<file path="src/rtl/fp_wb_pkg.sv">
// Shared constants and types for the FP register file write path.
package fp_wb_pkg;
    localparam int FPREG_AW = 5;
    localparam int FPREG_DW = 32;
    localparam int FPREG_N  = 32;

    typedef logic [FPREG_AW-1:0] fpreg_addr_t;
endpackage

</file>
<file path="src/rtl/fp_wb_arbiter_rr_arbiter.sv">
// Combinational round-robin picker: the first requester at or after ptr
// (wrapping modulo N) wins.
module rr_arbiter #(
    parameter int  N  = 3,
    localparam int PW = (N > 1) ? $clog2(N) : 1
) (
    input  logic [N-1:0]  req,
    input  logic [PW-1:0] ptr,
    input  logic          en,
    output logic [N-1:0]  grant,
    output logic [PW-1:0] idx
);
    // cand[k] is the requester examined at priority position k.
    logic [PW-1:0] cand [N];

    generate
        for (genvar gi = 0; gi < N; gi++) begin : g_cand
            assign cand[gi] = (int'(ptr) + gi >= N) ? PW'(int'(ptr) + gi - N)
                                                    : PW'(int'(ptr) + gi);
        end
    endgenerate

    always_comb begin
        grant = '0;
        idx   = '0;
        // Scan from lowest priority up so the highest-priority hit is kept.
        for (int k = N - 1; k >= 0; k--) begin
            if (req[cand[k]]) begin
                idx = cand[k];
            end
        end
        if (en && (|req)) begin
            grant[idx] = 1'b1;
        end
    end
endmodule

</file>
<file path="src/rtl/fp_wb_arbiter.sv">
// Round-robin arbitration of NREQ result producers onto the single FP
// register file write port, with a one-cycle registered output stage.
import fp_wb_pkg::*;

module fp_wb_arbiter #(
    parameter int  NREQ = 3,
    parameter int  AW   = FPREG_AW,
    parameter int  DW   = FPREG_DW,
    localparam int PW   = $clog2(NREQ)
) (
    input  logic               clk,
    input  logic               reset,
    input  logic               hold,
    input  logic [NREQ-1:0]    req_valid,
    input  logic [NREQ*AW-1:0] req_addr,
    input  logic [NREQ*DW-1:0] req_data,
    output logic [NREQ-1:0]    req_ready,
    output logic               fwe,
    output logic [AW-1:0]      fwa3,
    output logic [DW-1:0]      fwd3,
    output logic [FPREG_N-1:0] pend_mask,
    output logic [PW-1:0]      rr_ptr
);
    logic [PW-1:0]   rr_ptr_reg;
    logic [PW-1:0]   rr_ptr_next;
    logic            fwe_reg;
    logic [AW-1:0]   fwa3_reg;
    logic [DW-1:0]   fwd3_reg;
    logic [NREQ-1:0] grant;
    logic [PW-1:0]   gidx;
    logic            xfer;
    logic [AW-1:0]   sel_addr;
    logic [DW-1:0]   sel_data;

    rr_arbiter #(.N(NREQ)) u_rr_arbiter (
        .req   (req_valid),
        .ptr   (rr_ptr_reg),
        .en    (~reset & ~hold),
        .grant (grant),
        .idx   (gidx)
    );

    assign req_ready   = grant;
    assign xfer        = |grant;
    assign sel_addr    = req_addr[int'(gidx)*AW +: AW];
    assign sel_data    = req_data[int'(gidx)*DW +: DW];
    assign rr_ptr_next = (int'(gidx) == NREQ - 1) ? '0 : gidx + 1'b1;

    always_ff @(posedge clk) begin
        if (reset) begin
            rr_ptr_reg <= '0;
            fwe_reg    <= 1'b0;
            fwa3_reg   <= '0;
            fwd3_reg   <= '0;
        end else begin
            // f0 is hardwired to zero, so its writes are accepted but never issued.
            fwe_reg <= xfer && (sel_addr != '0);
            if (xfer) begin
                rr_ptr_reg <= rr_ptr_next;
                fwa3_reg   <= sel_addr;
                fwd3_reg   <= sel_data;
            end
        end
    end

    // A write sitting in the output stage when reset arrives must not land.
    assign fwe    = fwe_reg & ~reset;
    assign fwa3   = fwa3_reg;
    assign fwd3   = fwd3_reg;
    assign rr_ptr = rr_ptr_reg;

    always_comb begin
        pend_mask = '0;
        if (fwe) begin
            pend_mask[fwa3_reg] = 1'b1;
        end
    end
endmodule

</file>
<file path="config.mk">
export PLATFORM = asap7
export DESIGN_NAME = fp_wb_arbiter
export DESIGN_NICKNAME = d
export VERILOG_FILES = /design/src/rtl/fp_wb_pkg.sv /design/src/rtl/fp_wb_arbiter_rr_arbiter.sv /design/src/rtl/fp_wb_arbiter.sv
export SDC_FILE = /design/constraint.sdc
export NUM_CORES = 1
export LEC_CHECK = 0
export BUFFER_PORTS_ARGS = -buffer_cell BUFx2_ASAP7_75t_R
export CORE_ASPECT_RATIO = 0.5
export CORE_MARGIN = 3
export CORE_UTILIZATION = 35
export CORNER = BC
export DETAILED_ROUTE_END_ITERATION = 16
export GPL_ROUTABILITY_DRIVEN = 1
export HOLD_SLACK_MARGIN = 3.0
export PLACE_DENSITY = 0.69
export SLEW_MARGIN = 25
export SYNTH_ARGS = -nofsm -noshare
export SYNTH_HDL_FRONTEND = slang
export SYNTH_SLANG_ARGS = --single-unit
export TNS_END_PERCENT = 1
</file>
<file path="constraint.sdc">
# times in ps, capacitances in fF
create_clock -name clk -period 170 [get_ports clk]
set_input_delay 34 -clock clk [delete_from_list [all_inputs] [get_ports clk]]
set_output_delay 34 -clock clk [all_outputs]
set_load 10 [all_outputs]
</file>
==> results.yml, run 1 <==
flow_run:
  drv.max_cap_violation_count: 0
outcome:
  run_status: "finished with violations"
  violations: "setup timing"
detailed_routing:
  route.detailed.vias_per_inst: 6.65
  ant_nets: 0
  drt-wirelength-per-cell_um: 2.62
  num_vias: 4019
  detail_route.iter0.violations: 122
  drt-pass1-iter-count: 4
  detail_route.drc_violations: 0
  wl_mm: 1.58
layout:
  synthesis_to_layout_area_growth_pct: 56.6
  num-nets-final: 666
  final_layout_size_suffix_gt1_frac: 0.709
  largest_register_ffs: 32
  antenna-diode-count: 0
power_and_ir_drop:
  switching_power_uw: 410
  p_leak_uw: 0.0446
  ir_drop_mv: 6.95
  pwr-share-comb: 0.406
  share_clk_of_total_power: 0.261
  power_density_nw_per_um2: 19600
  net_switching_share_of_the_total_power: 0.333
  fraction_of_power_consumed_by_sequential_logic: 0.332
  cell_internal_power_uw: 822
worst_setup_path:
  worst-r2r-cell-count: 9
  worst_path_largest_cell_delay_ps: 53
  timing_worst_setup_path_type: "flop to primary output"
  required_ps: 136
  critPathMaxFanout: 5
  launching_element_type_of_the_critical_path: "flop"
  setup.worst_path.end_class: "primary output"
  arrival_ps: 183
  crit_path_cell_trace: "INVx4 -> OR3x1 -> AO21x2 -> AND3x4 -> BUFx12f"
  slowest_stage: "DFFHQNx2_ASAP7_75t_R"
synth:
  synth.ff_latch_count: 40
  yosysSeqAreaShare: 0.290
  netlist_instances: 335
  ys_dominant_reg_cell: "DFFHQNx1_ASAP7_75t_R"
  synth_cell_type_count: 30
  post_synth.cell_area_avg_um2: 0.120
  synthTopCellsByCount: "OA21x2_ASAP7_75t_R (70), AND2x2_ASAP7_75t_R (50), DFFHQNx1_ASAP7_75t_R (40), INVx1_ASAP7_75t_R (40), AO221x1_ASAP7_75t_R (32)"
  ys_async_sr_fraction: 0
  synth.top_cells.by_area: "DFFHQNx1_ASAP7_75t_R (29%), OA21x2_ASAP7_75t_R (18%), AO221x1_ASAP7_75t_R (12%)"
  syn_nets: 452
  synthDominantCellAreaShare: 0.290
  syn_area_um2: 40.2
  synth_largest_area_cell: "DFFHQNx1_ASAP7_75t_R"
  post-synth-top-count-cell: "OA21x2_ASAP7_75t_R"
  yosys_warn_count: 1
global_routing:
  grt_util_all_layers: 0.0633
  global_route.overflow_total: 0
  first_global_vias: 3971
  grt_first_pass_wirelength_mm: 2.24
  grt_max_degree: 37
clock_network:
  total_cts_buffers: 5
  cts.path.max_buffers: 2
  numClockSinks: 40
  tritoncts: "built"
  clockRootBuffer: "BUFx4_ASAP7_75t_R"
  cts_max_level: 2
  path_clk_slew_ps: 19
  worst_skew_pair.late_latency_ps: 42
sta:
  finalSetupViolations: 75
  clock_skew_ps: 2.27
  fmaxAchievable_mhz: 4610
  final-hold-violation-count: 0
  slew_headroom: 0.778
  layout_min_cycle_time_ps: 217
  slew_viol_final: 0
  actual_transition_at_the_worst_max_transition_pin_ps: 71.0
  min_period_over_period: 1.28
  grt_setup_unrepaired: "yes"
  final.hold.worst_slack_ps: 15.3
  fin_ws_ps: -47.2
placement:
  place_hpwl_mm: 1.34
  port-buffer-count: 191
  place_ws_ps: -23.8
  globalplace.congestion: 0.539
floorplan:
  count_of_boundary_i_o_pins: 192
  floorplan.rows: 27
  floorplan.die.height_um: 13.6
  fp.dieArea_um2: 287
  initial_utilization: 0.364
  core_region_area_um2: 110
  die_x_um: 21.1
worst_hold_path:
  timing.hold.worst_path_depth: 3
  hold_path_class: "input port to flop"
==> path summary, 6_finish.rpt <==
check / from / to / slack (ps)
worst max-delay path: rr_ptr[1]$_SDFFE_PP0P_ / req_ready[0] / -47
worst max register to register: rr_ptr[1]$_SDFFE_PP0P_ / fwd3[16]$_SDFFE_PP0P_ / -32
worst min register to register: fwa3[4]$_SDFFE_PP0P_ / fwa3[4]$_SDFFE_PP0P_ / 60
worst min-delay path: req_data[27] / fwd3[27]$_SDFFE_PP0P_ / 15
==> worst max-delay path, delay by kind of cell (launching register included) <==
| kind | cells | cell delay (ps) |
|---|---|---|
| AO/OA/AOI/OAI | 1 | 21 |
| flip-flops | 1 | 53 |
| AND/OR/NAND/NOR | 2 | 43 |
| buffers and inverters | 2 | 21 |
==> power by group through the flow <==
stage                     logic, µW  clock network, µW  registers [µW]
after detailed placement        477                  0             423
after global placement          475                  0             422
after global routing            518                337             411
after CTS                       498                327             410
final                           500                322             410
after floorplan                 337                  0             420
==> per-layer routing <==
layer  track usage  wire length, µm  vias to the layer above  share of wire
M1               -                -                     1603              -
M2          0.0915              437                     1984           0.28
M3           0.114              631                      267           0.40
M4          0.0416              189                      165           0.12
M5          0.0720              324                        0           0.20
M6               0                0                        0              0
M7               0                0                        -              0
==> through the flow <==
step / power [µW] / TNS [ps] / utilization / std cells / cell area (µm²)
after floorplan: 757 / -1803 / - / 335 / 40.7
after global placement: 898 / -1024 / 0.523 / 590 / 57.6
after detailed placement: 900 / -1101 / 0.523 / 590 / 57.6
after CTS: 1230 / -2150 / 0.567 / 603 / 62.5
after global routing: 1270 / -2777 / 0.571 / 604 / 62.9
final: 1230 / -2316 / 0.571 / 604 / 62.9
==> cell type report <==
type	instances	area [µm²]
multi-input combinational	226	24.8
inverter	43	2.04
clock inverter	1	0.0729
clock buffer	7	1.18
sequential	40	11.7
timing repair buffer	233	21.5
tap	54	1.57
fill	588	47.3
==> placed cells by master (no fill, tap or decap), types with 9 or more instances in the layout <==
master / count
NOR2x1_ASAP7_75t_R: 19
OR3x1_ASAP7_75t_R: 11
AND2x2_ASAP7_75t_R: 43
INVx1_ASAP7_75t_R: 37
AND2x4_ASAP7_75t_R: 9
BUFx3_ASAP7_75t_R: 30
BUFx2_ASAP7_75t_R: 150
OA21x2_ASAP7_75t_R: 70
BUFx6f_ASAP7_75t_R: 42
AO221x1_ASAP7_75t_R: 32
DFFHQNx1_ASAP7_75t_R: 38
==> logic make-up (layout without fill, tap and decap cells) <==
kind of cell / after synthesis / after routing / synth area share
buffers and inverters: 69 / 284 / 0.109
AO/OA/AOI/OAI: 121 / 121 / 0.361
flip-flops: 40 / 40 / 0.290
AND/OR/NAND/NOR: 105 / 105 / 0.239
==> what timing repair did <==
action | in CTS | in global routing
pin swaps | 19 | 6
endpoints found under the hold margin | 0 | 0
setup buffers | 5 | 1
resized for setup | 115 | 10
setup endpoints to repair | 77 | 81
hold buffers | 0 | 0
Note: power is estimated with default switching activity, not from simulation.
==> run 2, diff against run 1 <==
==> constraint.sdc (replaced) <==
# times in ps, capacitances in fF
create_clock -name clk -period 170 [get_ports clk]
set_input_delay 8.5 -clock clk [delete_from_list [all_inputs] [get_ports clk]]
set_output_delay 8.5 -clock clk [all_outputs]
set_load 10 [all_outputs]
==> results.yml, run 2 (same netlist as run 1, synthesis figures left out) <==
outcome:
  run_status: "finished with violations"
  violations: "setup timing"
worst_setup_path:
  worstReg2RegEnd: "fwd3[26]$_SDFFE_PP0P_"
  critPathCapture: "req_ready[0]"
  slowest_stage: "DFFHQNx2_ASAP7_75t_R"
  setup.worst_path.end_class: "primary output"
  worst_path_largest_cell_delay_ps: 52
  crit_path_cell_trace: "INVx4 -> OR3x1 -> AO21x2 -> AND3x4 -> BUFx12f -> BUFx12f"
  worst-r2r-cell-count: 8
  path_common_cell: "BUFx12f_ASAP7_75t_R"
  launching_element_type_of_the_critical_path: "flop"
  r2r_slack_ps: -24
  required_ps: 162
  timing_worst_setup_path_type: "flop to primary output"
  critical_path.startpoint: "rr_ptr[1]$_SDFFE_PP0P_"
  source_of_the_worst_register_to_register_timing_path: "rr_ptr[1]$_SDFFE_PP0P_"
  critPathMaxFanout: 5
  arrival_ps: 192
global_routing:
  grt_util_all_layers: 0.0674
  grt_max_degree: 42
  first_global_vias: 4274
  grt_first_pass_wirelength_mm: 2.39
  global_route.overflow_total: 0
clock_network:
  path_clk_slew_ps: 18
  tritoncts: "built"
  numClockSinks: 40
  worst_skew_pair.late_latency_ps: 42
  cts.path.max_buffers: 2
  total_cts_buffers: 5
  clockRootBuffer: "BUFx4_ASAP7_75t_R"
  cts_max_level: 2
placement:
  place_hpwl_mm: 1.32
  placed_instance_area_um2: 56.6
  port-buffer-count: 191
  dp.cells: 581
  globalplace.congestion: 0.544
layout:
  layout.cell_area.non_filler_um2: 65.7
  instances_no_fill: 655
  antenna-diode-count: 0
  n_fill_cell: 578
  synthesis_to_layout_area_growth_pct: 63.7
  num-nets-final: 717
  largest_register_ffs: 32
  final_layout_size_suffix_gt1_frac: 0.742
  most_used_cells_in_the_layout_excluding_fill_and_tap_cells: "BUFx2_ASAP7_75t_R (218), OA21x2_ASAP7_75t_R (70), AND2x2_ASAP7_75t_R (42)"
  layout_commonest_cell: "BUFx2_ASAP7_75t_R"
power_and_ir_drop:
  pwr-share-comb: 0.441
  fraction_of_power_consumed_by_sequential_logic: 0.350
  switching_power_uw: 412
  ir_drop_mv: 4.89
  power_density_nw_per_um2: 17900
  net_switching_share_of_the_total_power: 0.350
  p_leak_uw: 0.0457
  cell_internal_power_uw: 763
  share_clk_of_total_power: 0.209
floorplan:
  floorplan.rows: 27
  core_region_area_um2: 110
  floorplan.die.height_um: 13.6
  fp.dieArea_um2: 287
  die_x_um: 21.1
  initial_utilization: 0.364
  count_of_boundary_i_o_pins: 192
detailed_routing:
  drt-wirelength-per-cell_um: 2.57
  num_vias: 4332
  route.detailed.vias_per_inst: 6.61
  ant_nets: 0
  drt-pass1-iter-count: 4
  detail_route.drc_violations: 0
  wl_mm: 1.68
  detail_route.iter0.violations: 72
sta:
  fin_ws_ps: -30.8
  clock_skew_ps: 1.76
  final.hold.worst_slack_ps: 3.78
  slew_viol_final: 0
  final-hold-violation-count: 0
  slew_headroom: 0.753
  finalSetupViolations: 74
  layout_min_cycle_time_ps: 201
  fmaxAchievable_mhz: 4980
  grt_setup_unrepaired: "yes"
  actual_transition_at_the_worst_max_transition_pin_ps: 79.2
  min_period_over_period: 1.18
  finalSetupTns_ps: -1129
worst_hold_path:
  hold_path_class: "input port to flop"
flow_run:
  drv.max_cap_violation_count: 0
run 2: worst max-delay path, delay by kind of cell (launching register included):
| family | cells | cell delay (ps) |
|---|---|---|
| AO/OA/AOI/OAI | 1 | 20 |
| AND/OR/NAND/NOR | 2 | 42 |
| flip-flops | 1 | 52 |
| buffers and inverters | 3 | 32 |
run 2: worst min path at each step:
stage,start,to,slack (ps),cells past startpoint
6_report,req_addr[14],fwa3[4]$_SDFFE_PP0P_,4,5
5_1_grt,req_data[7],fwd3[7]$_SDFFE_PP0P_,3,4
4_1_cts,req_data[16],fwd3[16]$_SDFFE_PP0P_,3,4
3_5_place_dp,req_data[25],fwd3[25]$_SDFFE_PP0P_,37,3
3_3_place_gp,req_data[25],fwd3[25]$_SDFFE_PP0P_,37,3
2_1_floorplan,req_addr[14],fwa3[4]$_SDFFE_PP0P_,23,3
run 2: area by class of cell:
type | instances | area (µm²) | share of cell area
flip-flops and latches | 40 | 11.7 | 0.178
repair buffers | 284 | 24.6 | 0.374
clock inverters | 1 | 0.0729 | 0.00111
inverters | 43 | 2.04 | 0.0311
well taps | 54 | 1.57 | 0.0240
clock buffers | 7 | 0.816 | 0.0124
multi-input cells | 226 | 24.9 | 0.379
run 2: timing repair:
item                       in CTS  in global routing
resized for setup             112                  3
hold buffers                   52                  9
hold endpoints to repair       38                  9
setup buffers                   4                  0
setup endpoints to repair      73                 74
pin swaps                      19                 10
cloned                          1                  0
run 2: metrics by stage:
| stage | setup WS (ps) | power (µW) | util |
|---|---|---|---|
| 3_5_place_dp | -14.8 | 890 | 0.514 |
| 3_3_place_gp | -13.0 | 888 | 0.514 |
| 2_1_floorplan | -32.3 | 756 | - |
| 6_report | -30.8 | 1170 | 0.596 |
| 5_1_grt | -37.3 | 1210 | 0.596 |
| 4_1_cts | -33.6 | 1170 | 0.588 |
run 2: per-layer routing:
metal  share of wire  GRT usage  wire length, µm
M2              0.28      0.105              469
M3              0.42      0.124              702
M4              0.11     0.0355              192
M5              0.19     0.0729              319
M6                 0          0                0
M7                 0          0                0
run 2: power by group through the flow:
stage	Sequential (µW)	Clock (µW)	Combinational (µW)
6_report	411	246	519
5_1_grt	412	259	537
4_1_cts	411	248	514
3_5_place_dp	422	0	468
3_3_place_gp	422	0	466
2_1_floorplan	420	0	337
==> run 3, diff against run 2 <==
CORE_UTILIZATION = 41   (was 35)
PLACE_DENSITY = 0.79   (was 0.69)
==> results.yml, run 3 (same netlist as run 1, synthesis figures left out) <==
worst_setup_path:
  required_ps: 162
  arrival_ps: 191
  timing_worst_setup_path_type: "flop to primary output"
  critPathMaxFanout: 5
  r2r_slack_ps: -29
  setup.worst_path.end_class: "primary output"
  launching_element_type_of_the_critical_path: "flop"
  worst-r2r-cell-count: 7
detailed_routing:
  ant_nets: 0
  detail_route.iter0.violations: 101
  drt-wirelength-per-cell_um: 2.58
  wl_m3_um: 745
  wl_mm: 1.69
  m4_wirelength_um: 185
  length_of_routed_wiring_on_m2_um: 450
  detail_route.drc_violations: 0
  drt-pass1-iter-count: 4
  route.detailed.vias_per_inst: 6.73
  num_vias: 4415
layout:
  layout_commonest_cell: "BUFx2_ASAP7_75t_R"
  num-nets-final: 722
  instances_no_fill: 656
  layout.cell_area.non_filler_um2: 66.4
  largest_register_ffs: 32
  synthesis_to_layout_area_growth_pct: 65.3
  most_used_cells_in_the_layout_excluding_fill_and_tap_cells: "BUFx2_ASAP7_75t_R (218), OA21x2_ASAP7_75t_R (70), AND2x2_ASAP7_75t_R (43)"
  final_layout_size_suffix_gt1_frac: 0.748
  antenna-diode-count: 0
floorplan:
  floorplan.rows: 25
  initial_utilization: 0.427
  count_of_boundary_i_o_pins: 192
  core_region_area_um2: 94.0
  die_x_um: 20.0
  fp.dieArea_um2: 260
  floorplan.die.height_um: 13.0
outcome:
  run_status: "finished with violations"
  violations: "setup timing"
sta:
  finalSetupViolations: 74
  grt_setup_unrepaired: "yes"
  layout_min_cycle_time_ps: 200
  fin_ws_ps: -30.0
  slew_headroom: 0.737
  min_period_over_period: 1.18
  slew_viol_final: 0
  actual_transition_at_the_worst_max_transition_pin_ps: 84.1
  final-hold-violation-count: 0
  clock_skew_ps: 2.18
  fmaxAchievable_mhz: 5000
global_routing:
  grt_util_all_layers: 0.0744
  grt_max_degree: 42
  first_global_vias: 4460
  grt_first_pass_wirelength_mm: 2.40
  global_route.overflow_total: 0
clock_network:
  worst_skew_pair.late_latency_ps: 42
  tritoncts: "built"
  path_clk_slew_ps: 20
  numClockSinks: 40
  cts.path.max_buffers: 2
  clockRootBuffer: "BUFx4_ASAP7_75t_R"
  cts_max_level: 2
  total_cts_buffers: 5
placement:
  place_hpwl_mm: 1.29
  place_ws_ps: -18.5
  globalplace.congestion: 0.545
  dp.cells: 576
  port-buffer-count: 191
  placed_instance_area_um2: 56.1
worst_hold_path:
  timing.hold.worst_path_depth: 4
  hold_path_class: "input port to flop"
power_and_ir_drop:
  power_density_nw_per_um2: 19600
  p_leak_uw: 0.0461
  finalPower_uw: 1300
  ir_drop_mv: 8.04
flow_run:
  drv.max_cap_violation_count: 0
run 3: changes by cell type in the layout (fill, tap and decap cells not counted), sizes merged:
| cell | before | now |
|---|---|---|
| BUF | 291 | 295 |
| AND3 | 9 | 10 |
run 3: timing repair:
item	4_1_cts	5_1_grt
cloned	1	0
hold buffers	60	2
resized for setup	111	11
pin swaps	18	8
hold endpoints to repair	38	2
setup buffers	7	2
endpoints found under the setup margin	73	74
run 3: where the power goes:
part | switching [µW] | internal, µW
clock | 138 | 231
combinational | 275 | 247
sequential | 15.2 | 395
total | 427 | 873
run 3: area by class of cell:
class / instances / area, µm²
Timing Repair Buffer: 288 / 24.6
Sequential cell: 40 / 11.7
Clock inverter: 1 / 0.102
Inverter: 43 / 2.04
Fill cell: 455 / 27.7
Tap cell: 50 / 1.46
Clock buffer: 7 / 1.39
Multi-Input combinational cell: 227 / 25.1
run 3: worst max-delay path, cell delays in order, from the launching register on:
cell	delay, ps
DFFHQNx2_ASAP7_75t_R	54
OA21x2_ASAP7_75t_R	23
BUFx6f_ASAP7_75t_R	13
OAI21x1_ASAP7_75t_R	15
AND3x4_ASAP7_75t_R	25
BUFx12f_ASAP7_75t_R	15
run 3: path summary, 6_finish.rpt:
kind / from / end
worst max-delay path: rr_ptr[1]$_SDFFE_PP0P_ / req_ready[0]
worst min-delay path: req_data[0] / fwd3[0]$_SDFFE_PP0P_
worst max register to register: rr_ptr[1]$_SDFFE_PP0P_ / fwd3[21]$_SDFFE_PP0P_
worst min register to register: fwa3[4]$_SDFFE_PP0P_ / fwa3[4]$_SDFFE_PP0P_
run 3: layer usage:
metal	share of wire	track usage
M7	0	0
M6	0	0
M5	0.18	0.0813
M4	0.11	0.0320
M3	0.44	0.146
M2	0.27	0.111
run 3: metrics by stage:
step	utilization	hold slack, ps	TNS (ps)
final	0.706	4.02	-1350
after global routing	0.706	3.23	-1698
after CTS	0.699	3.01	-1340
after detailed placement	0.597	37.2	-581
after global placement	0.597	37.2	-513
after floorplan	-	23.4	-1153
